[src/rtl/mem_access_ctrl.sv]
// mem_access_ctrl: initiator for a single-port synchronous RAM.
// Turns valid/ready read/write requests into Enable/WE/RE/address/data
// strobes and returns one response per request on a valid/ready channel.
// Only one transaction is in flight; every mem_* and rsp_* output is a flop.
// Optional feature macro: MEM_ACCESS_READBACK_EN -- each write is verified
// by a readback cycle; a mismatch is reported on rsp_err.
module mem_access_ctrl #(
   parameter int WORDSIZE   = 8,
   parameter int ADDR_WIDTH = 9
) (
   input  logic                  clk,
   input  logic                  rst_n,
   input  logic                  req_valid,
   output logic                  req_ready,
   input  logic                  req_write,
   input  logic [ADDR_WIDTH-1:0] req_addr,
   input  logic [WORDSIZE-1:0]   req_wdata,
   output logic                  rsp_valid,
   input  logic                  rsp_ready,
   output logic [WORDSIZE-1:0]   rsp_rdata,
   output logic                  rsp_err,
   output logic                  mem_enable,
   output logic                  mem_we,
   output logic                  mem_re,
   output logic [ADDR_WIDTH-1:0] mem_addr,
   output logic [WORDSIZE-1:0]   mem_wdata,
   input  logic [WORDSIZE-1:0]   mem_rdata,
   output logic                  busy
);

`ifdef MEM_ACCESS_READBACK_EN
   typedef enum logic [2:0] {
      IDLE  = 3'd0,
      WRITE = 3'd1,
      READ  = 3'd2,
      RWAIT = 3'd3,
      RESP  = 3'd4,
      VREAD = 3'd5,
      VWAIT = 3'd6
   } state_t;

   // Readback check: any difference between stored and intended data is an error.
   function automatic logic readback_mismatch(input logic [WORDSIZE-1:0] got,
                                              input logic [WORDSIZE-1:0] expected);
      return (got != expected);
   endfunction
`else
   typedef enum logic [2:0] {
      IDLE  = 3'd0,
      WRITE = 3'd1,
      READ  = 3'd2,
      RWAIT = 3'd3,
      RESP  = 3'd4
   } state_t;
`endif

   state_t state_r;

   // Transaction FSM; all outputs are registered alongside the state.
   // mem_addr/mem_wdata double as the latched request fields.
   always_ff @(posedge clk or negedge rst_n) begin
      if (!rst_n) begin
         state_r    <= IDLE;
         req_ready  <= 1'b1;
         rsp_valid  <= 1'b0;
         rsp_rdata  <= {WORDSIZE{1'b0}};
         rsp_err    <= 1'b0;
         mem_enable <= 1'b0;
         mem_we     <= 1'b0;
         mem_re     <= 1'b0;
         mem_addr   <= {ADDR_WIDTH{1'b0}};
         mem_wdata  <= {WORDSIZE{1'b0}};
         busy       <= 1'b0;
      end else begin
         case (state_r)
            IDLE: begin
               if (req_valid && req_ready) begin
                  mem_addr   <= req_addr;
                  mem_wdata  <= req_wdata;
                  mem_enable <= 1'b1;
                  req_ready  <= 1'b0;
                  busy       <= 1'b1;
                  if (req_write) begin
                     state_r <= WRITE;
                     mem_we  <= 1'b1;
                     mem_re  <= 1'b0;
                  end else begin
                     state_r <= READ;
                     mem_we  <= 1'b0;
                     mem_re  <= 1'b1;
                  end
               end else begin
                  req_ready <= 1'b1;
                  busy      <= 1'b0;
               end
            end
            WRITE: begin
`ifdef MEM_ACCESS_READBACK_EN
               // Turn the write strobe straight into a verify read.
               state_r    <= VREAD;
               mem_enable <= 1'b1;
               mem_we     <= 1'b0;
               mem_re     <= 1'b1;
`else
               state_r    <= RESP;
               mem_enable <= 1'b0;
               mem_we     <= 1'b0;
               mem_re     <= 1'b0;
               rsp_valid  <= 1'b1;
               rsp_rdata  <= {WORDSIZE{1'b0}};
               rsp_err    <= 1'b0;
`endif
            end
            READ: begin
               state_r    <= RWAIT;
               mem_enable <= 1'b0;
               mem_we     <= 1'b0;
               mem_re     <= 1'b0;
            end
            RWAIT: begin
               // RAM data_out is valid one cycle after the read strobe edge.
               state_r   <= RESP;
               rsp_valid <= 1'b1;
               rsp_rdata <= mem_rdata;
               rsp_err   <= 1'b0;
            end
`ifdef MEM_ACCESS_READBACK_EN
            VREAD: begin
               state_r    <= VWAIT;
               mem_enable <= 1'b0;
               mem_we     <= 1'b0;
               mem_re     <= 1'b0;
            end
            VWAIT: begin
               state_r   <= RESP;
               rsp_valid <= 1'b1;
               rsp_rdata <= mem_rdata;
               rsp_err   <= readback_mismatch(mem_rdata, mem_wdata);
            end
`endif
            RESP: begin
               if (rsp_valid && rsp_ready) begin
                  state_r   <= IDLE;
                  rsp_valid <= 1'b0;
                  rsp_rdata <= {WORDSIZE{1'b0}};
                  rsp_err   <= 1'b0;
                  req_ready <= 1'b1;
                  busy      <= 1'b0;
               end else begin
                  rsp_valid <= 1'b1;
               end
            end
            default: begin
               // Unreachable encoding: fall back to a quiet, idle controller.
               state_r    <= IDLE;
               req_ready  <= 1'b1;
               rsp_valid  <= 1'b0;
               rsp_rdata  <= {WORDSIZE{1'b0}};
               rsp_err    <= 1'b0;
               mem_enable <= 1'b0;
               mem_we     <= 1'b0;
               mem_re     <= 1'b0;
               busy       <= 1'b0;
            end
         endcase
      end
   end

endmodule
[config.mk]
export PLATFORM = ihp-sg13g2
export DESIGN_NAME = mem_access_ctrl
export DESIGN_NICKNAME = d
export VERILOG_FILES = /design/src/rtl/mem_access_ctrl.sv
export SDC_FILE = /design/constraint.sdc
export NUM_CORES = 1
export LEC_CHECK = 0
export BUFFER_PORTS_ARGS = -buffer_cell sg13g2_buf_2
export CAP_MARGIN = 20
export CORE_UTILIZATION = 52
export DETAILED_ROUTE_END_ITERATION = 10
export PLACE_DENSITY = 0.86
export SLEW_MARGIN = 30
export SYNTH_ARGS = -nofsm -noshare
export SYNTH_HDL_FRONTEND = slang
export SYNTH_SLANG_ARGS = --single-unit
[constraint.sdc]
create_clock -name clk -period 1.8 [get_ports clk]
set_input_delay 0.27 -clock clk [delete_from_list [all_inputs] [get_ports clk]]
set_output_delay 0.27 -clock clk [all_outputs]
set_load 0.03 [all_outputs]
Word level (Yosys, flattened, before mapping)
Index checks and enable logic that the tools add are counted.
- register bits after elaboration: 35
- input bits: 30
- reduce and logical (&&, ||, !) cells: 12
- bitwise gates (word level): 3
- mux-type cells: 23
- equal/unequal tests: 6
- operators with widths (cell ; count):
    $pmux W8 S3 ; 1
    $pmux W3 S4 ; 1
    $mux W1 ; 10
    $reduce_and A2 Y1 ; 5
    $pmux W1 S3 ; 3
    $mux W8 ; 1
    $pmux W1 S2 ; 4
    $eq A3 B2 Y1 const B ; 2
    $mux W3 ; 2
    $reduce_or A2 Y1 ; 3
    $ne A2 B2 Y1 const B ; 2
    $eq A3 B1 Y1 const B ; 1
    $eq A3 B3 Y1 const B ; 1
    $logic_not A3 Y1 ; 1
    $not A1 Y1 ; 3
    $reduce_or A3 Y1 ; 1
    $logic_and A1 B1 Y1 ; 2
    $mux W2 ; 1

Longest topological paths before layout
Gate-level depths: netlist of run 1.
- word-level depth: 4
- depth in mapped cells: 6

Least setup slack after synthesis of run 1
OpenSTA, ideal clock, no wires.
- kind: input -> register
- start point: input port req_valid
- end point: register mem_addr[5]
- data required time: 1.678 ns
- setup slack: 0.880 ns
- buffers on the path: 1
- library setup time: 0.122 ns
- cell stages on the path: 4
- arrival: 0.798 ns
- path through: nor2b_2 and3_2 buf_8 mux2_1
- word-level cells in the longest chain between the ends: 2
- RTL lines (what ; RTL line ; text):
    from (decl) ; 13 ; input logic req_valid,
    $logic_and A1 B1 Y1 ; 77 ; if (req_valid && req_ready) begin
    $reduce_and A2 Y1 (no source line) ; - ;
    to (signal assigned) ; 71 ; mem_addr <= {ADDR_WIDTH{1'b0}};
    to (signal assigned) ; 78 ; mem_addr <= req_addr;
    to (decl) ; 25 ; output logic [ADDR_WIDTH-1:0] mem_addr,
Every way passes these cells.
A chain may end at the register's enable or synchronous reset.

Worst setup path after layout of run 1
- start point: register state_r[0]
- end point: register mem_wdata[7]
- word-level cells in the longest chain between the ends: 2
- RTL lines (what ; RTL line ; text):
    from (decl) ; 57 ; state_t state_r;
    from (signal assigned) ; 63 ; state_r <= IDLE;
    from (signal assigned) ; 84 ; state_r <= WRITE;
    from (signal assigned) ; 88 ; state_r <= READ;
    $logic_not A3 Y1 ; 75 ; case (state_r)
    $reduce_and A2 Y1 (no source line) ; - ;
    to (signal assigned) ; 72 ; mem_wdata <= {WORDSIZE{1'b0}};
    to (signal assigned) ; 79 ; mem_wdata <= req_wdata;
    to (decl) ; 26 ; output logic [WORDSIZE-1:0] mem_wdata,
Every way passes these cells.

==> results of run 1 <==
[layout by cell type (no fill, tap or decap), types with 2 or more instances in the layout]
master	netlist	final
buf_1	1	7
a21oi_1	4	4
a21o_1	3	3
inv_1	11	17
a22oi_1	8	8
buf_2	1	70
dfrbpq_1	34	34
nand2_1	2	2
o21ai_1	7	7
mux2_1	17	17
nor3_1	3	3
[cells by family (layout without fill, tap and decap cells)]
kind of cell    count (synthesis)  in the layout  synth area share
flops                          34             34             0.668
compound gates                 23             23            0.0959
buf+inv                        18             96            0.0626
mux                            17             17             0.124
simple gates                   12             12            0.0473
other cells                     1              1           0.00291
[power by group through the flow]
| stage | Sequential (mW) | Clock (mW) | Combinational [mW] |
|---|---|---|---|
| finish | 1.60 | 0.279 | 0.918 |
| global route | 1.62 | 0.316 | 0.995 |
| CTS | 1.60 | 0.288 | 0.934 |
| detailed placement | 1.62 | 0 | 0.930 |
| global placement | 1.61 | 0 | 0.904 |
| floorplan | 1.85 | 0 | 0.375 |
[layer usage]
| layer | share of wire | up-vias | global-route usage |
|---|---|---|---|
| Metal5 | 0 | - | 0 |
| Metal2 | 0.57 | 442 | 0.177 |
| Metal3 | 0.43 | 4 | 0.0948 |
| Metal4 | 0.0019 | 0 | 0 |
| Metal1 | - | 536 | - |
[per-stage QoR]
step | util | hold WS (ns)
after global placement | 0.685 | 0.292
after floorplan | - | 0.309
final | 0.711 | 0.191
after CTS | 0.711 | 0.185
after detailed placement | 0.685 | 0.302
after global routing | 0.711 | 0.185
[flip-flops by register name (all words and copies together), names as in the netlist, 3 cells and up]
signal	flops
mem_wdata	8
rsp_rdata	8
state_r	3
mem_addr	9
[path summary, 6_finish.rpt]
path                                        start                  endpoint  slack (ns)
setup / recovery           state_r[0]$_DFFE_PN0P_  mem_wdata[7]$_DFFE_PN0P_        0.61
hold / removal                          req_write        mem_re$_DFFE_PN0P_        0.19
setup reg to reg           state_r[0]$_DFFE_PN0P_  mem_wdata[7]$_DFFE_PN0P_        0.61
hold reg to reg                mem_re$_DFFE_PN0P_        mem_re$_DFFE_PN0P_        0.31
max in group asynchronous                   rst_n   mem_addr[0]$_DFFE_PN0P_        1.06
min in group asynchronous                   rst_n  rsp_rdata[7]$_DFFE_PN0P_        0.21
[final cells by class]
cell class | instances | area, sq um | share of cell area
inverters | 13 | 78.0 | 0.0249
repair buffers | 68 | 604 | 0.193
clock inverters | 6 | 32.7 | 0.0104
flip-flops and latches | 34 | 1670 | 0.531
multi-input cells | 52 | 666 | 0.212
clock buffers | 9 | 81.6 | 0.0260
tie cells | 1 | 7.26 | 0.00231
==> impl_metrics.prom, run 1 <==
# TYPE chip_impl_metric gauge
chip_impl_metric{name="ys_warn_count",unit=""} 1
chip_impl_metric{name="antenna_found_initial",unit=""} 0
chip_impl_metric{name="cts_max_level",unit=""} 3
chip_impl_metric{name="detail_route.wirelength.metal2",unit="um"} 2770
chip_impl_metric{name="fmax",unit="GHz"} 0.839
chip_impl_info{name="cts-root-buf",value="buf_2"} 1
chip_impl_metric{name="initial_core_util",unit=""} 0.566
chip_impl_metric{name="cp.depth",unit=""} 4
chip_impl_metric{name="die_area",unit="sq um"} 10900
chip_impl_metric{name="nWellTaps",unit=""} 0
chip_impl_info{name="netlist_top_cells_area",value="dfrbpq_1 67%, mux2_1 12%, a22oi_1 3.5%, o21ai_1 2.5%, inv_1 2.4%"} 1
chip_impl_metric{name="routabilityCongestion",unit=""} 0.473
chip_impl_metric{name="worst_hold_path.num_cells",unit=""} 2
chip_impl_metric{name="synth.top_cell.area_share",unit=""} 0.668
chip_impl_metric{name="ant_cells",unit=""} 0
chip_impl_metric{name="arrival",unit="ns"} 1.31
chip_impl_metric{name="detail_route.wl_per_cell",unit="um"} 26.4
chip_impl_metric{name="path_buf_inv",unit=""} 1
chip_impl_metric{name="cts_inserted_buffers",unit=""} 9
chip_impl_metric{name="power_per_cell_area",unit="nW/um^2"} 892
chip_impl_info{name="criticalPathCategory",value="reg2reg"} 1
chip_impl_metric{name="slew_viol_final",unit=""} 0
chip_impl_metric{name="grt_start_max_net_pins",unit=""} 9
chip_impl_metric{name="cts_buffer_depth",unit=""} 2
chip_impl_metric{name="sequential_share_of_power",unit=""} 0.572
chip_impl_info{name="critPathCaptureType",value="register"} 1
chip_impl_metric{name="post_route_drc",unit=""} 0
chip_impl_metric{name="synthesis.nets",unit=""} 135
chip_impl_metric{name="ant_nets",unit=""} 0
chip_impl_metric{name="die-width",unit="um"} 104
chip_impl_metric{name="first_pass_iters",unit=""} 4
chip_impl_metric{name="final_layout_size_suffix_gt1_frac",unit=""} 0.421
chip_impl_info{name="synth.most_common_cell",value="dfrbpq_1"} 1
chip_impl_metric{name="power.clock.fraction",unit=""} 0.100
chip_impl_metric{name="final_net_count",unit=""} 209
chip_impl_info{name="synth_flop_cell",value="dfrbpq_1"} 1
chip_impl_info{name="crit_chain",value="nor2_2 -> and3_2 -> buf_1 -> mux2_1"} 1
chip_impl_info{name="worstSetupStartpointType",value="register"} 1
chip_impl_info{name="largest_area_contributor_in_the_synthesized_netlist",value="dfrbpq_1"} 1
chip_impl_metric{name="reg2reg_depth",unit=""} 4
chip_impl_metric{name="placedInstanceArea",unit="sq um"} 3020
chip_impl_metric{name="power.net_switching",unit="uW"} 835
chip_impl_metric{name="boundaryPins",unit=""} 62
chip_impl_metric{name="dr_wl_metal4",unit="um"} 9
chip_impl_metric{name="post_synth_num_cell_types",unit=""} 24
chip_impl_metric{name="dr_wl_metal3",unit="um"} 2060
chip_impl_metric{name="clock_pin_transition_on_the_worst_setup_and_hold_timing_paths",unit="ns"} 0.06
chip_impl_metric{name="postCtsHoldBufs",unit=""} 0
chip_impl_metric{name="max_cap_viol_count",unit=""} 0
chip_impl_metric{name="grt_pass1_wl",unit="um"} 7510
chip_impl_metric{name="track_usage",unit=""} 0.0652
chip_impl_metric{name="stdcell_area",unit="sq um"} 3140
chip_impl_info{name="synth.top_cells.by_count",value="34 x dfrbpq_1, 17 x mux2_1, 11 x inv_1, 8 x a22oi_1, 7 x o21ai_1"} 1
chip_impl_metric{name="syn-mean-instance-area",unit="sq um"} 23.8
chip_impl_metric{name="fanout_violations",unit=""} 0
chip_impl_info{name="cts_tree",value="done"} 1
chip_impl_metric{name="comb_pwr_share",unit=""} 0.328
chip_impl_metric{name="worst_skew_pair.late_latency",unit="ns"} 0.23
chip_impl_metric{name="timing_hold_violations_final",unit=""} 0
chip_impl_metric{name="total_leakage_power",unit="nW"} 102
chip_impl_metric{name="placeableCoreArea",unit="sq um"} 4410
chip_impl_info{name="worst_path_dominant_cell_family",value="simple AND/OR/NAND/NOR gates"} 1
chip_impl_metric{name="io_buffers",unit=""} 60
chip_impl_info{name="critPathSlowestCell",value="dfrbpq_1"} 1
chip_impl_metric{name="setup-tns-final",unit="ns"} 0
chip_impl_metric{name="max_slew.worst_pin.slew",unit="ns"} 0.220
chip_impl_metric{name="setup_viol",unit=""} 0
chip_impl_metric{name="drtIter0Drc",unit=""} 82
chip_impl_metric{name="synth_area",unit="sq um"} 2490
chip_impl_metric{name="crit_path_max_fanout",unit=""} 8
chip_impl_info{name="rsz0062_at_grt",value="no"} 1
chip_impl_metric{name="fill_cells",unit=""} 191
chip_impl_metric{name="timing.slew.headroom",unit=""} 0.912
chip_impl_metric{name="cts.sink_count",unit=""} 34
chip_impl_metric{name="vias_per_cell",unit=""} 5.37
chip_impl_info{name="hold_path.class",value="in2reg"} 1
chip_impl_metric{name="global_route.overflow_total",unit=""} 0
chip_impl_metric{name="ys_seq_elements",unit=""} 34
chip_impl_metric{name="first_global_vias",unit=""} 1092
chip_impl_metric{name="detailedPlacementHpwl",unit="um"} 3970
chip_impl_info{name="run_status",value="complete, no violations"} 1
chip_impl_metric{name="switching_part_of_the_total",unit=""} 0.298
chip_impl_metric{name="placed_cells_incl_taps",unit=""} 168
chip_impl_metric{name="finalWirelength",unit="um"} 4830
chip_impl_metric{name="post_layout_nonfiller_instances",unit=""} 183
chip_impl_metric{name="die_height",unit="um"} 104
chip_impl_metric{name="sequential_area_share_after_synthesis",unit=""} 0.668
chip_impl_metric{name="areaGrowthSynthToFinish",unit="%"} 25.7
chip_impl_metric{name="final.min_clock_period",unit="ns"} 1.19
chip_impl_metric{name="layout_setup_ws",unit="ns"} 0.608
chip_impl_metric{name="rows",unit=""} 17
chip_impl_metric{name="cts-resized-gates",unit=""} 0
chip_impl_metric{name="clock-skew-final",unit="ns"} 0.00763
chip_impl_metric{name="internal_power",unit="mW"} 1.96
chip_impl_metric{name="critical_path_max_stage_delay",unit="ns"} 0.26
chip_impl_metric{name="dp_worst_setup_slack",unit="ns"} 0.571
chip_impl_metric{name="postSynthCellCount",unit=""} 105
chip_impl_metric{name="postCtsSetupBuffers",unit=""} 0
chip_impl_metric{name="peakVddDrop",unit="V"} 0.00431
chip_impl_metric{name="route.vias.total",unit=""} 982
chip_impl_metric{name="critical_path_required",unit="ns"} 1.91
chip_impl_metric{name="total_power",unit="mW"} 2.80
chip_impl_metric{name="layout_worst_path_cycle_share",unit=""} 0.662
Power figures use the tool's default switching activity.
==> inputs of run 2 (changes only) <==
--- a/config.mk
+++ b/config.mk
@@ -5,11 +5,12 @@
 export SDC_FILE = /design/constraint.sdc
 export NUM_CORES = 1
 export LEC_CHECK = 0
+export ABC_AREA = 1
 export BUFFER_PORTS_ARGS = -buffer_cell sg13g2_buf_2
 export CAP_MARGIN = 20
-export CORE_UTILIZATION = 52
+export CORE_UTILIZATION = 44
 export DETAILED_ROUTE_END_ITERATION = 10
-export PLACE_DENSITY = 0.86
+export PLACE_DENSITY = 0.76
 export SLEW_MARGIN = 30
 export SYNTH_ARGS = -nofsm -noshare
 export SYNTH_HDL_FRONTEND = slang
==> constraint.sdc (replaced) <==
create_clock -name clk -period 1 [get_ports clk]
set_input_delay 0.15 -clock clk [delete_from_list [all_inputs] [get_ports clk]]
set_output_delay 0.15 -clock clk [all_outputs]
set_load 0.03 [all_outputs]
==> run 2 against run 1 <==
Die area increased by 18%. Utilization is 14 points lower. Cell count is 32% higher. Combinational power increased by 69%. Clock power rose by 140%. Highest routed layer unchanged. Sequential power grew 74%.
==> impl_metrics.prom, run 2 <==
# TYPE chip_impl_metric gauge
chip_impl_info{name="critPathSlowestCell",value="dfrbpq_1"} 1
chip_impl_metric{name="fmax",unit="GHz"} 1.14
chip_impl_metric{name="worst_skew_pair.late_latency",unit="ns"} 0.22
chip_impl_metric{name="peakVddDrop",unit="V"} 0.0235
chip_impl_metric{name="timing_hold_violations_final",unit=""} 0
chip_impl_info{name="netlist_top_cells_area",value="dfrbpq_1 62%, nand2_1 15%, o21ai_1 6.4%, inv_1 4.2%, buf_16 3.4%"} 1
chip_impl_metric{name="areaGrowthSynthToFinish",unit="%"} 24.9
chip_impl_info{name="run_status",value="complete, no violations"} 1
chip_impl_metric{name="synth.area.mux_share",unit=""} 0
chip_impl_metric{name="slew_viol_final",unit=""} 0
chip_impl_metric{name="synth_area",unit="sq um"} 2700
chip_impl_info{name="synth.top_cells.by_count",value="57 x nand2_1, 34 x dfrbpq_1, 21 x inv_1, 19 x o21ai_1, 6 x nor2_1"} 1
chip_impl_metric{name="rows",unit=""} 20
chip_impl_metric{name="timing.slew.headroom",unit=""} 0.912
chip_impl_metric{name="syn-mean-instance-area",unit="sq um"} 17.2
chip_impl_info{name="final_common_cell",value="buf_2"} 1
chip_impl_metric{name="ys_seq_elements",unit=""} 34
chip_impl_metric{name="grt_pass1_wl",unit="um"} 7290
chip_impl_info{name="reg_top3",value="mem_addr x9, mem_wdata x8, rsp_rdata x8"} 1
chip_impl_info{name="critical_path.reg2reg.startpoint",value="state_r[1]$_DFFE_PN0P_"} 1
chip_impl_metric{name="ys_warn_count",unit=""} 1
chip_impl_info{name="synth_flop_cell",value="dfrbpq_1"} 1
chip_impl_metric{name="first_pass_iters",unit=""} 5
chip_impl_info{name="min_to",value="rsp_rdata[7]$_DFFE_PN0P_"} 1
chip_impl_metric{name="layout_worst_path_cycle_share",unit=""} 0.879
chip_impl_metric{name="final.min_clock_period",unit="ns"} 0.879
chip_impl_info{name="worst_hold_startpoint",value="mem_rdata[7]"} 1
chip_impl_metric{name="final_layout_size_suffix_gt1_frac",unit=""} 0.332
chip_impl_metric{name="synth_simple_gate_area_share",unit=""} 0.214
chip_impl_metric{name="die_height",unit="um"} 113
chip_impl_info{name="critPathCaptureType",value="register"} 1
chip_impl_metric{name="nWellTaps",unit=""} 0
chip_impl_metric{name="max_slew.worst_pin.slew",unit="ns"} 0.219
chip_impl_metric{name="cts.sink_count",unit=""} 34
chip_impl_metric{name="detail_route.wl_per_cell",unit="um"} 19.7
chip_impl_metric{name="power_per_cell_area",unit="nW/um^2"} 1480
chip_impl_info{name="max_flop_register",value="mem_addr"} 1
chip_impl_metric{name="yosys.area_share.xor_xnor",unit=""} 0
chip_impl_info{name="largest_area_contributor_in_the_synthesized_netlist",value="dfrbpq_1"} 1
chip_impl_metric{name="post_synth_num_cell_types",unit=""} 18
chip_impl_metric{name="die-width",unit="um"} 113
chip_impl_metric{name="finalWirelength",unit="um"} 4750
chip_impl_metric{name="global_route.overflow_total",unit=""} 0
chip_impl_info{name="crit_chain",value="inv_1 -> nand2_2 -> inv_2 -> nand2_2 -> buf_1 -> o21ai_1"} 1
chip_impl_metric{name="placeableCoreArea",unit="sq um"} 5880
chip_impl_metric{name="post_route_drc",unit=""} 0
chip_impl_metric{name="final_net_count",unit=""} 267
chip_impl_metric{name="boundaryPins",unit=""} 62
chip_impl_metric{name="setup_viol",unit=""} 0
chip_impl_metric{name="layout_setup_ws",unit="ns"} 0.121
chip_impl_metric{name="postSynthCellCount",unit=""} 157
chip_impl_metric{name="sequential_area_share_after_synthesis",unit=""} 0.616
chip_impl_metric{name="initial_core_util",unit=""} 0.460
chip_impl_metric{name="synth.top_cell.area_share",unit=""} 0.616
chip_impl_metric{name="max_cap_viol_count",unit=""} 0
chip_impl_metric{name="setup-tns-final",unit="ns"} 0
chip_impl_info{name="hold_path.class",value="in2reg"} 1
chip_impl_metric{name="grt_start_max_net_pins",unit=""} 9
chip_impl_metric{name="regToRegSetupSlack",unit="ns"} 0.12
chip_impl_metric{name="routabilityCongestion",unit=""} 0.550
chip_impl_metric{name="total_leakage_power",unit="nW"} 174
chip_impl_metric{name="drtIter0Drc",unit=""} 86
chip_impl_info{name="largest_family_of_logic_cells_by_synthesized_area",value="simple AND/OR/NAND/NOR gates"} 1
chip_impl_info{name="criticalPathCategory",value="reg2reg"} 1
chip_impl_info{name="regToRegEndpoint",value="mem_wdata[1]$_DFFE_PN0P_"} 1
chip_impl_metric{name="ant_nets",unit=""} 0
chip_impl_metric{name="route.vias.total",unit=""} 1155
chip_impl_info{name="timing.critical_path.mode_cell",value="nand2_2"} 1
chip_impl_metric{name="cts_inserted_buffers",unit=""} 9
chip_impl_metric{name="first_global_vias",unit=""} 1222
chip_impl_metric{name="io_buffers",unit=""} 60
chip_impl_metric{name="die_area",unit="sq um"} 12900
chip_impl_info{name="worst_path_dominant_cell_family",value="buffers and inverters"} 1
chip_impl_metric{name="arrival",unit="ns"} 0.96
chip_impl_metric{name="clock-skew-final",unit="ns"} 0.00363
chip_impl_metric{name="vias_per_cell",unit=""} 4.79
chip_impl_metric{name="path_buf_inv",unit=""} 3
chip_impl_metric{name="fanout_violations",unit=""} 0
chip_impl_metric{name="synth-compound-area-share",unit=""} 0.0685
chip_impl_metric{name="crit_path_max_fanout",unit=""} 6
chip_impl_metric{name="largest_register_ffs",unit=""} 9
chip_impl_metric{name="cts_buffer_depth",unit=""} 2
chip_impl_metric{name="clock_pin_transition_on_the_worst_setup_and_hold_timing_paths",unit="ns"} 0.04
chip_impl_info{name="cts-root-buf",value="buf_4"} 1
chip_impl_info{name="synth.most_common_cell",value="nand2_1"} 1
chip_impl_metric{name="synthesis.nets",unit=""} 187
chip_impl_metric{name="reg2reg_depth",unit=""} 6
chip_impl_metric{name="dp_worst_setup_slack",unit="ns"} 0.112
chip_impl_metric{name="worst_hold_path.num_cells",unit=""} 3
chip_impl_info{name="rsz0062_at_grt",value="no"} 1
chip_impl_info{name="cts_tree",value="done"} 1
chip_impl_info{name="worstSetupStartpointType",value="register"} 1
chip_impl_info{name="final_cell_mix",value="65 x buf_2, 57 x nand2_1, 34 x dfrbpq_1, 27 x inv_1, 19 x o21ai_1"} 1
chip_impl_metric{name="cts_max_level",unit=""} 3
chip_impl_metric{name="detailedPlacementHpwl",unit="um"} 3870
chip_impl_metric{name="critical_path_max_stage_delay",unit="ns"} 0.22
chip_impl_metric{name="critical_path_required",unit="ns"} 1.08
chip_impl_metric{name="track_usage",unit=""} 0.0533
chip_impl_metric{name="antenna_found_initial",unit=""} 0
chip_impl_metric{name="ant_cells",unit=""} 0
chip_impl_metric{name="postCtsSetupBuffers",unit=""} 0
==> run 2: cell type report <==
cell class	instances	area [sq um]
Fill cell	332	2500
Tie cell	1	7.26
Clock inverter	6	32.7
Inverter	22	122
Sequential cell	34	1670
Timing Repair Buffer	74	655
Multi-Input combinational cell	95	764
Clock buffer	9	131
==> run 2: repair_timing <==
action / 4_1_cts / 5_1_grt
gates resized for setup: 0 / 2
setup endpoints to repair: 0 / 5
hold buffers: 0 / 0
==> run 2: where the power goes <==
part           total, mW  internal [mW]  switching (mW)
registers           2.78           2.59           0.188
logic               1.55          0.548            1.01
clock network      0.656          0.347           0.309
total               4.99           3.49            1.50
==> run 2: worst max-delay path by stage <==
stage	slack, ns	from	depth (start not counted)	to
6_report	0.12	state_r[1]$_DFFE_PN0P_	6	mem_wdata[1]$_DFFE_PN0P_
5_1_grt	0.005	state_r[1]$_DFFE_PN0P_	5	rsp_rdata[0]$_DFFE_PN0P_
4_1_cts	0.11	state_r[1]$_DFFE_PN0P_	6	mem_wdata[2]$_DFFE_PN0P_
3_5_place_dp	0.11	state_r[1]$_DFFE_PN0P_	6	mem_addr[6]$_DFFE_PN0P_
3_3_place_gp	0.15	state_r[1]$_DFFE_PN0P_	6	mem_addr[6]$_DFFE_PN0P_
2_1_floorplan	0.17	state_r[0]$_DFFE_PN0P_	8	mem_addr[0]$_DFFE_PN0P_
==> run 2: metal layers <==
| layer | up-vias | wire [um] | track usage |
|---|---|---|---|
| Metal5 | - | 0 | 0 |
| Metal4 | 0 | 22 | 0 |
| Metal3 | 10 | 2400 | 0.0952 |
| Metal2 | 474 | 2330 | 0.120 |
| Metal1 | 671 | - | - |
==> run 2: cell families (layout without fill, tap and decap cells) <==
family,Yosys count,count (layout)
compound gates,20,20
buf+inv,27,111
flops,34,34
other cells,1,1
simple gates,75,75
==> run 2: metrics by stage <==
| stage | power [mW] | instances | cell area [sq um] | hold WS, ns | utilization |
|---|---|---|---|---|---|
| after detailed placement | 4.38 | 226 | 3210 | 0.281 | 0.546 |
| after global placement | 4.35 | 226 | 3210 | 0.276 | 0.546 |
| after floorplan | 3.91 | 157 | 2700 | 0.247 | - |
| after global routing | 5.29 | 241 | 3380 | 0.0828 | 0.574 |
| final | 4.99 | 241 | 3380 | 0.100 | 0.574 |
| after CTS | 5.04 | 241 | 3370 | 0.0966 | 0.574 |
==> run 2: worst min-delay path, delay by kind of cell <==
kind                   cells  cell delay, ns
buffers and inverters      1            0.06
AND/OR/NAND/NOR            2            0.07
==> inputs of run 3 (changes only) <==
--- a/config.mk
+++ b/config.mk
@@ -11,6 +11,7 @@
 export CORE_UTILIZATION = 44
 export DETAILED_ROUTE_END_ITERATION = 10
 export PLACE_DENSITY = 0.76
+export REMOVE_ABC_BUFFERS = 1
 export SLEW_MARGIN = 30
 export SYNTH_ARGS = -nofsm -noshare
 export SYNTH_HDL_FRONTEND = slang
==> run 3 against run 2 <==
Wire length is 4.8% higher. Via count is 1.3% higher. Clock skew barely moved.
==> impl_metrics.prom, run 3 (synthesis results as in run 2) <==
# TYPE chip_impl_metric gauge
chip_impl_metric{name="track_usage",unit=""} 0.0566
chip_impl_info{name="critical_path.reg2reg.startpoint",value="state_r[1]$_DFFE_PN0P_"} 1
chip_impl_metric{name="max_slew.worst_pin.slew",unit="ns"} 0.218
chip_impl_info{name="timing.critical_path.mode_cell",value="nand2_2"} 1
chip_impl_metric{name="clock_pin_transition_on_the_worst_setup_and_hold_timing_paths",unit="ns"} 0.04
chip_impl_metric{name="detail_route.wirelength.metal2",unit="um"} 2440
chip_impl_metric{name="rows",unit=""} 20
chip_impl_metric{name="cts.sink_count",unit=""} 34
chip_impl_metric{name="die-width",unit="um"} 113
chip_impl_info{name="final_cell_mix",value="65 x buf_2, 57 x nand2_1, 34 x dfrbpq_1, 27 x inv_1, 19 x o21ai_1"} 1
chip_impl_metric{name="regArea",unit="sq um"} 1670
chip_impl_metric{name="drtIter0Drc",unit=""} 41
chip_impl_metric{name="power.clock.fraction",unit=""} 0.133
chip_impl_info{name="critPathSlowestCell",value="dfrbpq_1"} 1
chip_impl_info{name="run_status",value="complete, no violations"} 1
chip_impl_metric{name="comb_pwr_share",unit=""} 0.312
chip_impl_metric{name="placed_cells_incl_taps",unit=""} 225
chip_impl_metric{name="total_leakage_power",unit="nW"} 174
chip_impl_metric{name="fill_cells",unit=""} 338
chip_impl_metric{name="fmax",unit="GHz"} 1.10
chip_impl_metric{name="post_layout_nonfiller_instances",unit=""} 240
chip_impl_metric{name="placeableCoreArea",unit="sq um"} 5880
chip_impl_metric{name="nWellTaps",unit=""} 0
chip_impl_metric{name="dr_wl_metal4",unit="um"} 24
chip_impl_metric{name="postCtsSetupBuffers",unit=""} 0
chip_impl_metric{name="grt_pass1_wl",unit="um"} 7740
chip_impl_metric{name="ant_cells",unit=""} 0
chip_impl_metric{name="critical_path_required",unit="ns"} 1.09
chip_impl_metric{name="switching_part_of_the_total",unit=""} 0.304
chip_impl_metric{name="io_buffers",unit=""} 60
chip_impl_metric{name="ant_nets",unit=""} 0
chip_impl_metric{name="first_global_vias",unit=""} 1303
chip_impl_metric{name="slew_viol_final",unit=""} 0
chip_impl_metric{name="total_area_of_multi_input_combinational_cells",unit="sq um"} 764
chip_impl_metric{name="power.net_switching",unit="mW"} 1.52
chip_impl_info{name="max_flop_register",value="mem_addr"} 1
chip_impl_info{name="critPathCaptureType",value="register"} 1
chip_impl_metric{name="finalWirelength",unit="um"} 4980
chip_impl_metric{name="internal_power",unit="mW"} 3.48
chip_impl_metric{name="final_net_count",unit=""} 266
chip_impl_metric{name="setup_viol",unit=""} 0
chip_impl_metric{name="crit_path_max_fanout",unit=""} 8
chip_impl_metric{name="final.min_clock_period",unit="ns"} 0.911
chip_impl_metric{name="timing_hold_violations_final",unit=""} 0
chip_impl_info{name="timing.critical_path.from",value="state_r[1]$_DFFE_PN0P_"} 1
chip_impl_metric{name="layout_worst_path_cycle_share",unit=""} 0.911
chip_impl_metric{name="routabilityCongestion",unit=""} 0.551
chip_impl_metric{name="cts_max_level",unit=""} 3
chip_impl_info{name="critical_path.endpoint",value="mem_addr[2]$_DFFE_PN0P_"} 1
chip_impl_metric{name="detail_route.wl_per_cell",unit="um"} 20.7
chip_impl_metric{name="vias_per_cell",unit=""} 4.88
chip_impl_metric{name="critical_path_max_stage_delay",unit="ns"} 0.22
chip_impl_metric{name="cts-resized-gates",unit=""} 0
chip_impl_metric{name="cts_inserted_buffers",unit=""} 9
chip_impl_metric{name="arrival",unit="ns"} 1.00
chip_impl_metric{name="final_layout_size_suffix_gt1_frac",unit=""} 0.333
chip_impl_metric{name="power_per_cell_area",unit="nW/um^2"} 1490
chip_impl_metric{name="route.vias.total",unit=""} 1170
chip_impl_metric{name="initial_core_util",unit=""} 0.460
chip_impl_metric{name="antenna_found_initial",unit=""} 0
chip_impl_info{name="reg_top3",value="mem_addr x9, mem_wdata x8, rsp_rdata x8"} 1
chip_impl_metric{name="boundaryPins",unit=""} 62
chip_impl_metric{name="first_pass_iters",unit=""} 3
chip_impl_info{name="final_common_cell",value="buf_2"} 1
chip_impl_metric{name="worst_skew_pair.late_latency",unit="ns"} 0.22
chip_impl_info{name="crit_chain",value="inv_1 -> nand2_2 -> inv_2 -> nand2_2 -> buf_1 -> o21ai_1"} 1
chip_impl_metric{name="sequential_share_of_power",unit=""} 0.555
chip_impl_info{name="criticalPathCategory",value="reg2reg"} 1
chip_impl_metric{name="grt_start_max_net_pins",unit=""} 9
chip_impl_metric{name="fanout_violations",unit=""} 0
chip_impl_metric{name="clock-skew-final",unit="ns"} 0.00371
chip_impl_metric{name="cts_buffer_depth",unit=""} 2
chip_impl_metric{name="reg2reg_depth",unit=""} 6
chip_impl_metric{name="setup-tns-final",unit="ns"} 0
chip_impl_metric{name="die_height",unit="um"} 113
chip_impl_metric{name="peakVddDrop",unit="V"} 0.0297
chip_impl_metric{name="areaGrowthSynthToFinish",unit="%"} 24.6
chip_impl_metric{name="dr_wl_metal3",unit="um"} 2520
chip_impl_metric{name="timing.slew.headroom",unit=""} 0.913
chip_impl_info{name="cts_tree",value="done"} 1
chip_impl_info{name="hold_path.class",value="in2reg"} 1
chip_impl_metric{name="die_area",unit="sq um"} 12900
chip_impl_metric{name="largest_register_ffs",unit=""} 9
chip_impl_metric{name="max_cap_viol_count",unit=""} 0
chip_impl_info{name="worstSetupStartpointType",value="register"} 1
chip_impl_metric{name="global_route.overflow_total",unit=""} 0
chip_impl_info{name="regToRegEndpoint",value="mem_addr[2]$_DFFE_PN0P_"} 1
chip_impl_info{name="cts-root-buf",value="buf_4"} 1
chip_impl_metric{name="post_route_drc",unit=""} 0
chip_impl_metric{name="regToRegSetupSlack",unit="ns"} 0.09
chip_impl_metric{name="detailedPlacementHpwl",unit="um"} 4060
chip_impl_metric{name="postCtsHoldBufs",unit=""} 0
chip_impl_info{name="rsz0062_at_grt",value="no"} 1
chip_impl_metric{name="total_power",unit="mW"} 5.00
[run 3: changes by cell type in the layout (fill, tap and decap cells not counted), sizes merged]
| cell | delta |
|---|---|
| buf | -1 |
[run 3: metrics by stage]
| stage | hold slack, ns | cell area (sq um) | utilization | worst slack, ns |
|---|---|---|---|---|
| after floorplan | 0.247 | 2560 | - | 0.0377 |
| after global placement | 0.277 | 3200 | 0.545 | 0.109 |
| after detailed placement | 0.282 | 3200 | 0.545 | 0.0794 |
| after CTS | 0.0941 | 3370 | 0.573 | 0.0712 |
| after global routing | 0.0856 | 3370 | 0.573 | 0.000486 |
| final | 0.101 | 3370 | 0.573 | 0.0889 |
[run 3: how the worst min path moves through the flow]
stage                                         from                  endpoint  slack [ns]  cells past startpoint
after floorplan                              rst_n          busy$_DFFE_PN0P_        0.25                      0
after global placement    rsp_rdata[7]$_DFFE_PN0P_  rsp_rdata[7]$_DFFE_PN0P_        0.28                      2
after CTS                             req_wdata[4]  mem_wdata[4]$_DFFE_PN0P_        0.09                      3
after detailed placement    mem_enable$_DFFE_PN0P_    mem_enable$_DFFE_PN0P_        0.28                      2
final                                 mem_rdata[1]  rsp_rdata[1]$_DFFE_PN0P_        0.10                      3
after global routing                   req_addr[5]   mem_addr[5]$_DFFE_PN0P_        0.09                      3
[run 3: layer usage]
| metal | vias up | part of all wire | global-route usage |
|---|---|---|---|
| Metal3 | 8 | 0.51 | 0.104 |
| Metal1 | 666 | - | - |
| Metal5 | - | 0 | 0 |
| Metal2 | 496 | 0.49 | 0.124 |
| Metal4 | 0 | 0.0048 | 0 |
[run 3: layout make-up]
cell class / count / area share
Clock buffer: 9 / 0.0388
Clock inverter: 6 / 0.00969
Inverter: 22 / 0.0361
Multi-Input combinational cell: 95 / 0.227
Sequential cell: 34 / 0.494
Tie cell: 1 / 0.00215
Timing Repair Buffer: 73 / 0.192
[run 3: power by group through the flow]
stage          registers, mW  logic (mW)  clock network, mW
6_report                2.78        1.56              0.667
3_5_place_dp            2.81        1.58                  0
4_1_cts                 2.79        1.58              0.683
2_1_floorplan           3.19       0.545                  0
3_3_place_gp            2.80        1.55                  0
5_1_grt                 2.82        1.71              0.745
[run 3: critical path: cells and delay by family, from the launching register on]
family | cells | cell delay, ns
AO/OA/AOI/OAI | 1 | 0.10
flip-flops | 1 | 0.22
buffers and inverters | 3 | 0.28
AND/OR/NAND/NOR | 2 | 0.18
